### config.mk
export PLATFORM = asap7
export DESIGN_NAME = dmem_access_ctrl
export DESIGN_NICKNAME = d
export VERILOG_FILES = /design/src/rtl/dmem_access_ctrl_pkg.sv /design/src/rtl/dmem_access_ctrl_timeout_cnt.sv /design/src/rtl/dmem_access_ctrl.sv
export SDC_FILE = /design/constraint.sdc
export NUM_CORES = 1
export LEC_CHECK = 0
export BUFFER_PORTS_ARGS = -buffer_cell BUFx2_ASAP7_75t_R
export CORE_MARGIN = 1
export CORE_UTILIZATION = 30
export CORNER = BC
export DETAILED_ROUTE_END_ITERATION = 8
export PLACE_DENSITY = 0.64
export SLEW_MARGIN = 5
export SYNTH_ARGS = -nofsm -noshare
export SYNTH_HDL_FRONTEND = slang
export SYNTH_SLANG_ARGS = --single-unit
### constraint.sdc
# times in ps, capacitances in fF
create_clock -name clk -period 260 [get_ports clk]
set_input_delay 65 -clock clk [delete_from_list [all_inputs] [get_ports clk]]
set_output_delay 65 -clock clk [all_outputs]
set_load 1 [all_outputs]
### src/rtl/dmem_access_ctrl_pkg.sv
// dmem_access_ctrl_pkg: shared widths and FSM state encoding for the MEM-stage access controller
`ifndef DATA_MEM_ADDR_BITS
`define DATA_MEM_ADDR_BITS 13
`endif
`ifndef INTERNAL_BITS
`define INTERNAL_BITS 32
`endif
package dmem_access_ctrl_pkg;
  localparam int DMEM_ADDR_W = `DATA_MEM_ADDR_BITS;
  localparam int DMEM_DATA_W = `INTERNAL_BITS;
  typedef enum logic [1:0] {
    ST_IDLE = 2'd0,
    ST_REQ  = 2'd1,
    ST_DONE = 2'd2
  } state_t;
endpackage

### src/rtl/dmem_access_ctrl_timeout_cnt.sv
// dmem_timeout_cnt: REQ-cycle counter that flags the last cycle allowed before an access is aborted
module dmem_timeout_cnt #(
  parameter int TIMEOUT_CYC = 64
) (
  input  logic clk,
  input  logic rst,
  input  logic i_clr,
  input  logic i_en,
  output logic o_hit
);
  localparam int CW = $clog2(TIMEOUT_CYC);
  logic [CW-1:0] r_cnt;
  always_ff @(posedge clk or posedge rst)
    if (rst) r_cnt <= '0;
    else if (i_clr) r_cnt <= '0;
    else if (i_en) r_cnt <= r_cnt + 1'b1;
  assign o_hit = r_cnt == CW'(TIMEOUT_CYC - 1);
endmodule

### src/rtl/dmem_access_ctrl.sv
// dmem_access_ctrl: sequences MEM-stage loads/stores as req/ack transactions and stalls the pipeline meanwhile
// Optional access-timeout abort enabled by defining DMEM_TIMEOUT_EN.
module dmem_access_ctrl
  import dmem_access_ctrl_pkg::*;
#(
  parameter int ADDR_W      = DMEM_ADDR_W,
  parameter int DATA_W      = DMEM_DATA_W,
  parameter int TIMEOUT_CYC = 64
) (
  input  logic              clk,
  input  logic              rst,
  input  logic              op_valid,
  input  logic              mem_read,
  input  logic              mem_write,
  input  logic              flush,
  input  logic [ADDR_W-1:0] addr_in,
  input  logic [DATA_W-1:0] wdata_in,
  output logic              dmem_req,
  output logic              dmem_we,
  output logic [ADDR_W-1:0] dmem_addr,
  output logic [DATA_W-1:0] dmem_wdata,
  input  logic              dmem_ack,
  input  logic [DATA_W-1:0] dmem_rdata,
  output logic              stall_o,
  output logic              wb_en_o,
  output logic [DATA_W-1:0] rdata_o,
  output logic              err_o
);
  state_t            r_state;
  logic              r_req, r_we, r_kill;
  logic [ADDR_W-1:0] r_addr;
  logic [DATA_W-1:0] r_wdata, r_rdata;
  logic              w_idle, w_start, w_to;
  assign w_idle  = (r_state == ST_IDLE) & ~rst;
  assign w_start = w_idle & op_valid & (mem_read | mem_write) & ~flush;
`ifdef DMEM_TIMEOUT_EN
  logic w_hit, r_err;
  dmem_timeout_cnt #(.TIMEOUT_CYC(TIMEOUT_CYC)) u_timeout (
    .clk   (clk),
    .rst   (rst),
    .i_clr (w_start),
    .i_en  ((r_state == ST_REQ) & ~dmem_ack),
    .o_hit (w_hit)
  );
  assign w_to = (r_state == ST_REQ) & ~dmem_ack & w_hit;
  always_ff @(posedge clk or posedge rst)
    if (rst) r_err <= 1'b0;
    else if (w_to) r_err <= 1'b1;
  assign err_o = r_err;
`else
  assign w_to  = 1'b0;
  assign err_o = 1'b0;
`endif
  always_ff @(posedge clk or posedge rst)
    if (rst) begin
      r_state <= ST_IDLE;
      r_req   <= 1'b0;
      r_we    <= 1'b0;
      r_kill  <= 1'b0;
      r_addr  <= '0;
      r_wdata <= '0;
      r_rdata <= '0;
    end else begin
      case (r_state)
        ST_IDLE:
          if (w_start) begin
            r_state <= ST_REQ;
            r_req   <= 1'b1;
            r_we    <= mem_write;
            r_kill  <= 1'b0;
            r_addr  <= addr_in;
            r_wdata <= wdata_in;
          end
        ST_REQ: begin
          // A flushed access still runs to completion; only its writeback is dropped.
          if (flush) r_kill <= 1'b1;
          if (dmem_ack) begin
            r_state <= ST_DONE;
            r_req   <= 1'b0;
            if (!r_we) r_rdata <= dmem_rdata;
          end else if (w_to) begin
            r_state <= ST_DONE;
            r_req   <= 1'b0;
            r_kill  <= 1'b1;
            r_rdata <= '0;
          end
        end
        default: r_state <= ST_IDLE;
      endcase
    end
  assign dmem_req   = r_req;
  assign dmem_we    = r_we;
  assign dmem_addr  = r_addr;
  assign dmem_wdata = r_wdata;
  assign rdata_o    = r_rdata;
  assign stall_o    = w_start | (r_state == ST_REQ);
  assign wb_en_o    = (w_idle & op_valid & ~mem_read & ~mem_write & ~flush)
                    | ((r_state == ST_DONE) & ~r_kill & ~flush & ~rst);
endmodule
==> metrics, run 1 <==
sw frac 0.2870; first-pass GRT wire length 1958 um; via density per instance 5.716; placed insts 688; Min-Delay Endpoint dmem_wdata[9]; cell with the most instances after synthesis DFFASRHQNx1; post-synthesis compound-gate area fraction 0.2354; status finished, final reports clean; Worst Path Required 195 ps; Slew @ Worst Pin 132.2 ps; Internal 1320 uW; Post-Route WL 1252 um; RSZ-0062 raised after global routing false; final hold slack 29.69 ps; Ant. Diodes 0; hold path startpoint wdata_in[9]; die width 15.34 um; worst path arrival time 182 ps; yosys warns 1; simple-gate area share of the yosys netlist 0.06772; top cell type's share of synthesized area 0.5822; grt ovf 0; number of port buffers 164; RR Startpoint r_state[0]; hold path depth 2; worst skew pair latency 47 ps; die height 15.34 um; die area 235.3 um2; most instantiated cells after synthesis DFFASRHQNx1, INVx1, OA21x2; Syn Inst Count 360; CP endpoint kind output port; Mean Syn Cell Area 0.1483 um2; Reg-to-Reg End dmem_wdata[20]; Clk pwr share 0.193; Psw 531.5 uW; Netlist cell types 22; pre-CTS setup slack 34.20 ps; M4 Use GR 0.03714; clock root buffer BUFx4; Num Clock Sinks 82; xor and xnor area share after synthesis 0; Synth Cell Area 53.39 um2; Most Crowded Layer GR M2; post-synthesis register bit count 82; gpl congestion 0.5450; Worst R2R Path Depth 4; GRT Total Usage 0.06604; cts bufs inserted 9; post-synthesis sequential area ratio 0.5822; cts repair resizes 0; detailed placement HPWL 937.9 um; max frequency 4044 MHz; detailed-route DRC error count 0; Post-CTS Hold Buffers 0; relative slew slack 0.5870; Cell Pwr Density 25,610 mW/mm2; DR vias 4,018; Clock Skews 2.668 ps; crit share post-route 0.9511; I/O Pins 166; largest net degree at the start of global routing 55; worst min-delay path category input port to flop; maximum clock insertion buffer count 2; core area 175.7 um2; number of global-route vias before repair 3,977; setup TNS 0 ps; CTS tree built; Pleak 0.03257 uW; CP max FO 9; Synth area leader DFFASRHQNx1; fin area 72.32 um2; Final WS setup 12.71 ps; final hold vios 0; M3 Track Usage GR 0.1200; combinational family with the most area after synthesis compound AO/OA/AOI/OAI gates; CTS clk-pin slew, worst paths 18 ps; DRT Pass-1 Iters 3; M2 usage in global routing 0.1406; row count 49; setup violators final 0; DR WL/cell 1.781 um; Seq pwr share 0.425; crit path kind flop to output port; Max-Cap Viols 0; startpoint types flop; Placed Area 70.23 um2; Nets 685; worst IR drop on VDD 4.178 mV; H-tree levels 3; initial core utilization 0.3038; Final Max Slew Viols 0; DRT antenna net count 0; R2R setup slack 58 ps; postcts setup bufs 0; Comb pwr share 0.382; Top FF cell, synth DFFASRHQNx1; post-synthesis adder-cell area fraction 0; min Tclk post-route 247.3 ps; Area contributors post-synth DFFASRHQNx1, OA21x2, AO21x1; 1st-iter DRT viols 102; share of cells above drive strength 1 0.4479; fin cells 703; Layout area overhead 35.45%; asr flop ratio synth 1.000
-- cell type report --
| type | count | area [um2] |
|---|---|---|
| clock buffers | 15 | 2.085 |
| fillers | 888 | 103.4 |
| repair buffers | 172 | 12.71 |
| inverters | 84 | 3.747 |
| well taps | 98 | 2.858 |
| flip-flops and latches | 82 | 31.08 |
| tie cells | 83 | 3.630 |
| multi-input cells | 169 | 16.20 |
-- per-stage QoR --
stage | power (uW) | util
floorplan | 1259 | -
global placement | 1504 | 0.3996
detailed placement | 1512 | 0.3996
CTS | 1867 | 0.4115
global route | 1920 | 0.4115
finish | 1852 | 0.4115
-- logic make-up (layout without fill, tap and decap cells) --
kind of cell,Yosys count,after routing
AO/OA/AOI/OAI,129,129
buffers and inverters,107,271
flip-flops,82,82
other,2,83
AND/OR/NAND/NOR,40,40
-- power by group through the flow --
stage	Sequential [uW]	Combinational (uW)	Clock [uW]
floorplan	792	467	0
global placement	800	704	0
detailed placement	802	711	0
CTS	789	714	364
global route	797	745	378
finish	787	707	358
-- critical path, cell delays in order (launching register included) --
cell	delay, ps
DFFASRHQNx1	55
AND4x2	45
AOI21x1	11
NOR2x1	8
BUFx2	14
-- state kept, by name, summed over array words and instances, names as in the netlist --
name	cells
r_state	2
rdata_o	32
dmem_req	1
dmem_wdata	32
dmem_we	1
r_kill	1
dmem_addr	13
-- routing by layer --
metal | up-vias | wire (um)
M2 | 2119 | 441
M4 | 86 | 181
M7 | - | 0
M3 | 301 | 549
M1 | 1512 | -
M5 | 0 | 79
M6 | 0 | 0
-- layout by cell type (no fill, tap or decap), drive strengths merged --
| cell | n |
|---|---|
| TIEHI | 82 |
| AND4 | 2 |
| NOR2 | 3 |
| OA21 | 78 |
| OAI21 | 2 |
| INV | 84 |
| AOI21 | 1 |
| DFFASRHQN | 82 |
| AND3 | 1 |
| AO32 | 2 |
| AO21 | 46 |
| BUF | 187 |
| OR4 | 1 |
| NAND2 | 33 |
| TIELO | 1 |
-- how the worst max path moves through the flow --
stage / to / slack [ps] / start
detailed placement: wb_en_o / 34 / rst
CTS: wb_en_o / 11 / r_state[0]
global route: wb_en_o / 4 / r_state[0]
global placement: wb_en_o / 35 / rst
floorplan: stall_o / 0.7 / rst
finish: wb_en_o / 13 / r_state[0]
Power figures use the tool's default switching activity.
==> run 2, diff against run 1 <==
Settings changed: PLACE_DENSITY 0.64 to 0.63, SYNTH_HIERARCHICAL from default to 1, SYNTH_MINIMUM_KEEP_SIZE from default to 0.
Clock period 260 ps to 249 ps, I/O delays scaled along.
==> metrics, run 2 <==
worst IR drop on VDD 4.622 mV (+11%); Mean Syn Cell Area 0.1483 um2 (unchanged); setup TNS 0 ps (unchanged); Top FF cell, synth DFFASRHQNx1; Cell Pwr Density 26,340 mW/mm2 (+2.9%); final hold vios 0 (unchanged); CTS clk-pin slew, worst paths 18 ps (about the same); Netlist cell types 22 (unchanged); worst skew pair latency 47 ps (about the same); CP max FO 5 (-4); sequential cell area 31.08 um2 (unchanged); share of cells above drive strength 1 0.4479 (unchanged); worst path arrival time 175 ps (-8 ps); worst min-delay path category input port to flop; Layout area overhead 35.12%; first-pass GRT wire length 1961 um (+0.15%); Syn Inst Count 360 (unchanged); Max-Cap Viols 0 (unchanged); clock root buffer BUFx4; Layout fillers 905 (+1.9%); detailed-route DRC error count 0 (unchanged); R2R setup slack 53 ps (-5 ps); Post-CTS Hold Buffers 0 (unchanged); Area contributors post-synth DFFASRHQNx1, OA21x2, AO21x1; I/O Pins 166 (unchanged); gpl congestion 0.5300 (-2.8%); detailed placement HPWL 931.8 um (-0.65%); 1st-iter DRT viols 47 (-54%); most common cell after layout, fill and taps aside BUFx2; Nets 686 (+0.15%); initial core utilization 0.3038 (unchanged); relative slew slack 0.5460 (-0.04094); maximum clock insertion buffer count 2 (unchanged); post-synthesis register bit count 82 (unchanged); Ant. Diodes 0 (unchanged); largest net degree at the start of global routing 60 (+9.1%); H-tree levels 3 (unchanged); die width 15.34 um (unchanged); Clock Skews 2.758 ps (+0.08991 ps); Setup crit start r_state[0]; Critical Path End wb_en_o; DRT antenna net count 0 (unchanged); DRT Pass-1 Iters 3 (unchanged); die height 15.34 um (unchanged); Worst Path Required 187 ps (-8 ps); cts repair resizes 0 (unchanged); number of global-route vias before repair 4,083 (+2.7%); Pleak 0.03248 uW (-0.28%); crit path kind flop to output port; status finished, final reports clean; cts bufs inserted 9 (unchanged); RSZ-0062 raised after global routing false; setup violators final 0 (unchanged); most frequent cells in the layout BUFx2, DFFASRHQNx1, TIEHIx1; crit share post-route 0.9514; CTS tree built; CP endpoint kind output port; Slew @ Worst Pin 145.3 ps (+13.10 ps); Num Clock Sinks 82 (unchanged); Final Max Slew Viols 0 (unchanged); Worst R2R Path Depth 4 (unchanged); Synth area leader DFFASRHQNx1; postcts setup bufs 0 (unchanged); die area 235.3 um2 (unchanged); DR vias 4,069 (+1.3%); post-synthesis sequential area ratio 0.5822 (unchanged); Synth Cell Area 53.39 um2 (unchanged); row count 49 (unchanged); core area 175.7 um2 (unchanged); Reg-to-Reg End dmem_wdata[30]; max frequency 4221 MHz; number of port buffers 164 (unchanged); most instantiated cells after synthesis DFFASRHQNx1, INVx1, OA21x2; min Tclk post-route 236.9 ps; RR Startpoint r_state[0]; DR WL/cell 1.771 um (-0.56%); startpoint types flop; asr flop ratio synth 1.000 (unchanged); cell with the most instances after synthesis DFFASRHQNx1; Post-Route WL 1245 um (-0.56%); grt ovf 0 (unchanged); via density per instance 5.788 (+1.3%); GRT Total Usage 0.06580 (-0.0002419); Power Total 1900 uW (+2.6%); area of the multi-input gates 16.20 um2 (unchanged); top cell type's share of synthesized area 0.5822 (unchanged); yosys warns 32 (+31)
[run 2: report_power, final]
group	internal, uW	switching (uW)	leakage, uW
Clock	178	162	0.00149
Combinational	439	299	0.0209
Sequential	728	94.2	0.0100
[run 2: worst min path at each step]
stage	startpoint	endpoint	slack [ps]	cells after the start
after floorplan	dmem_req	dmem_req	37	1
after global placement	dmem_req	dmem_req	40	1
after detailed placement	dmem_req	dmem_req	39	1
after CTS	wdata_in[12]	dmem_wdata[12]	25	2
after global routing	wdata_in[12]	dmem_wdata[12]	23	2
final	wdata_in[12]	dmem_wdata[12]	27	2
[run 2: routing by layer]
metal  vias to the layer above  wire (um)  global-route usage
M7                           -          0                   0
M4                          85        166             0.03425
M5                           0         82             0.03260
M6                           0          0                   0
M2                        2178        451              0.1392
M1                        1513          -                   -
M3                         293        545              0.1205
[run 2: critical path, stage by stage, from the launching register on]
cell,delay (ps)
DFFASRHQNx1,56
AND4x2,39
AOI21x1,10
NOR2x1,8
BUFx2,14
[run 2: stage by stage]
stage          cells  worst slack (ps)  utilization  cell area (um2)  hold slack, ps
3_3_place_gp     689             32.37       0.4002            70.33           40.01
6_report         703             12.11       0.4105            72.14           27.08
5_1_grt          703             5.671       0.4105            72.14           22.75
2_1_floorplan    441             4.686            -            56.96           37.10
4_1_cts          703             10.77       0.4105            72.14           24.59
3_5_place_dp     689             30.85       0.4002            70.33           39.13
[run 2: layout make-up]
type | instances | area share
clock buffers | 13 | 0.02405
clock inverters | 1 | 0.001011
inverters | 84 | 0.05214
multi-input cells | 169 | 0.2245
flip-flops and latches | 82 | 0.4309
well taps | 98 | 0.03961
tie cells | 83 | 0.05032
repair buffers | 173 | 0.1774
[run 2: kinds of logic after synthesis]
group                  share of synthesized area
AOI/OAI and AO/OA                         0.2354
buffers and inverters                     0.1131
DFF                                       0.5822
and+or+nand+nor                          0.06772
other                                   0.001638
==> run 3, diff against run 2 <==
Settings changed: CORE_MARGIN 1 to default, MAX_ROUTING_LAYER from default to M5, TNS_END_PERCENT from default to 20.
==> metrics, run 3 (synthesis results as in run 2) <==
status finished, final reports clean; Worst R2R Path Depth 4 (unchanged); crit path kind flop to output port; cell family with most CP delay flip-flops; min Tclk post-route 237.5 ps (+0.6185 ps); worst skew pair latency 48 ps (about the same); slowest CP cell DFFASRHQNx1; Clock Skews 3.119 ps (+0.3612 ps); via density per instance 5.708 (-1.4%); DRT Pass-1 Iters 2 (-1); grt ovf 0 (unchanged); cts repair resizes 0 (unchanged); crit share post-route 0.9538 (+0.002484); R2R setup slack 54 ps (about the same); die height 15.34 um (unchanged); Clk pwr share 0.176 (-0.003); worst min-delay path category input port to flop; relative slew slack 0.5105 (-0.03555); CP max FO 5 (unchanged); WP buf/inv 1 (unchanged); setup violators final 0 (unchanged); detailed-route DRC error count 0 (unchanged); Pleak 0.03242 uW (-0.17%); H-tree levels 3 (unchanged); Layout area overhead 35.14% (about the same); most common cell after layout, fill and taps aside BUFx2; Worst Path Required 187 ps (about the same); Reg-to-Reg End dmem_addr[3]; number of global-route vias before repair 4,015 (-1.7%); Layout fillers 880 (-2.8%); Max-Cap Viols 0 (unchanged); DR vias 4,024 (-1.1%); Setup crit start r_state[0]; die area 235.3 um2 (unchanged); Ant. Diodes 0 (unchanged); Post-Route WL 1240 um (-0.40%); CP endpoint kind output port; die width 15.34 um (unchanged); Cell Pwr Density 26,240 mW/mm2 (-0.38%); Critical Path Max Stage Delay 55 ps (about the same); pre-CTS setup slack 30.90 ps (+0.05550 ps); cts bufs inserted 9 (unchanged); CTS tree built; RSZ-0062 raised after global routing false; Power Total 1893 uW (-0.36%); RR Startpoint r_state[0]; sw frac 0.2984 (+0.006620); GRT Total Usage 0.08595 (+0.02015); core area 175.7 um2 (unchanged); initial core utilization 0.3038 (unchanged); CTS clk-pin slew, worst paths 19 ps (about the same); Slew @ Worst Pin 156.6 ps (+11.38 ps); detailed placement HPWL 932.6 um (about the same); Final Max Slew Viols 0 (unchanged); placed insts 689 (unchanged); setup TNS 0 ps (unchanged); max frequency 4210 MHz (-0.26%); DRT antenna net count 0 (unchanged); Comb pwr share 0.389 (about the same); clock root buffer BUFx4; Final WS setup 11.49 ps (-0.6185 ps); Post-CTS Hold Buffers 0 (unchanged); share of cells above drive strength 1 0.4498 (+0.001819); I/O Pins 166 (unchanged); postcts setup bufs 0 (unchanged); Critical Path End wb_en_o; Nets 686 (unchanged); maximum clock insertion buffer count 2 (unchanged); number of port buffers 164 (unchanged); row count 49 (unchanged); CP Depth 4 (unchanged); Num Clock Sinks 82 (unchanged); worst path cell trace AND4x2 > AOI21x1 > NOR2x1 > BUFx2; most frequent cells in the layout BUFx2, DFFASRHQNx1, TIEHIx1; Internal 1328 uW (-1.3%); fin cells 705 (+0.28%); Psw 565.0 uW (+1.9%); DR WL/cell 1.759 um (-0.68%); first-pass GRT wire length 1966 um (+0.25%); final hold vios 0 (unchanged); gpl congestion 0.5778 (+9.0%); worst path arrival time 175 ps (about the same); startpoint types flop; Seq pwr share 0.434 (about the same); worst IR drop on VDD 4.925 mV (+6.5%); 1st-iter DRT viols 98 (+110%); largest net degree at the start of global routing 60 (unchanged)
run 3: cell count changes in the layout (fill, tap and decap cells not counted):
cell    previous run  this run
INVx4              0         2
BUFx12             2         1
BUFx2            164       165
run 3: layer usage:
metal / GRT usage / up-vias / wire length [um]
M1: - / 1515 / -
M2: 0.1483 / 2149 / 462
M3: 0.1151 / 274 / 531
M4: 0.03493 / 86 / 159
M5: 0.03047 / 0 / 87
M6: - / 0 / 0
M7: - / - / 0
run 3: layout make-up:
class	instances	area [um2]	area share
tap	98	2.858	0.03960
tie	83	3.630	0.05031
clock inverter	3	0.2479	0.003435
timing repair buffer	173	12.80	0.1774
inverter	84	3.762	0.05213
multi-input combinational	169	16.20	0.2245
sequential	82	31.08	0.4308
clock buffer	13	1.575	0.02182
run 3: stage by stage:
stage                     cell area, um2  utilization  hold slack [ps]
after floorplan                    56.96            -            37.10
after global placement             70.33       0.4002            40.02
after detailed placement           70.33       0.4002            39.70
after CTS                          72.16       0.4106            24.15
after global routing               72.16       0.4106            22.67
final                              72.16       0.4106            26.14
run 3: worst min path at each step:
stage,from,to,slack (ps),cells after the start
after floorplan,dmem_req,dmem_req,37,1
after global placement,dmem_req,dmem_req,40,1
after detailed placement,dmem_req,dmem_req,40,1
after CTS,wdata_in[13],dmem_wdata[13],24,2
after global routing,dmem_rdata[3],rdata_o[3],23,2
final,wdata_in[12],dmem_wdata[12],26,2
run 3: power by group through the flow:
| stage | Sequential, uW | Clock (uW) | Combinational (uW) |
|---|---|---|---|
| 2_1_floorplan | 827 | 0 | 487 |
| 3_3_place_gp | 836 | 0 | 735 |
| 3_5_place_dp | 838 | 0 | 741 |
| 4_1_cts | 823 | 342 | 744 |
| 5_1_grt | 832 | 356 | 778 |
| 6_report | 822 | 334 | 737 |
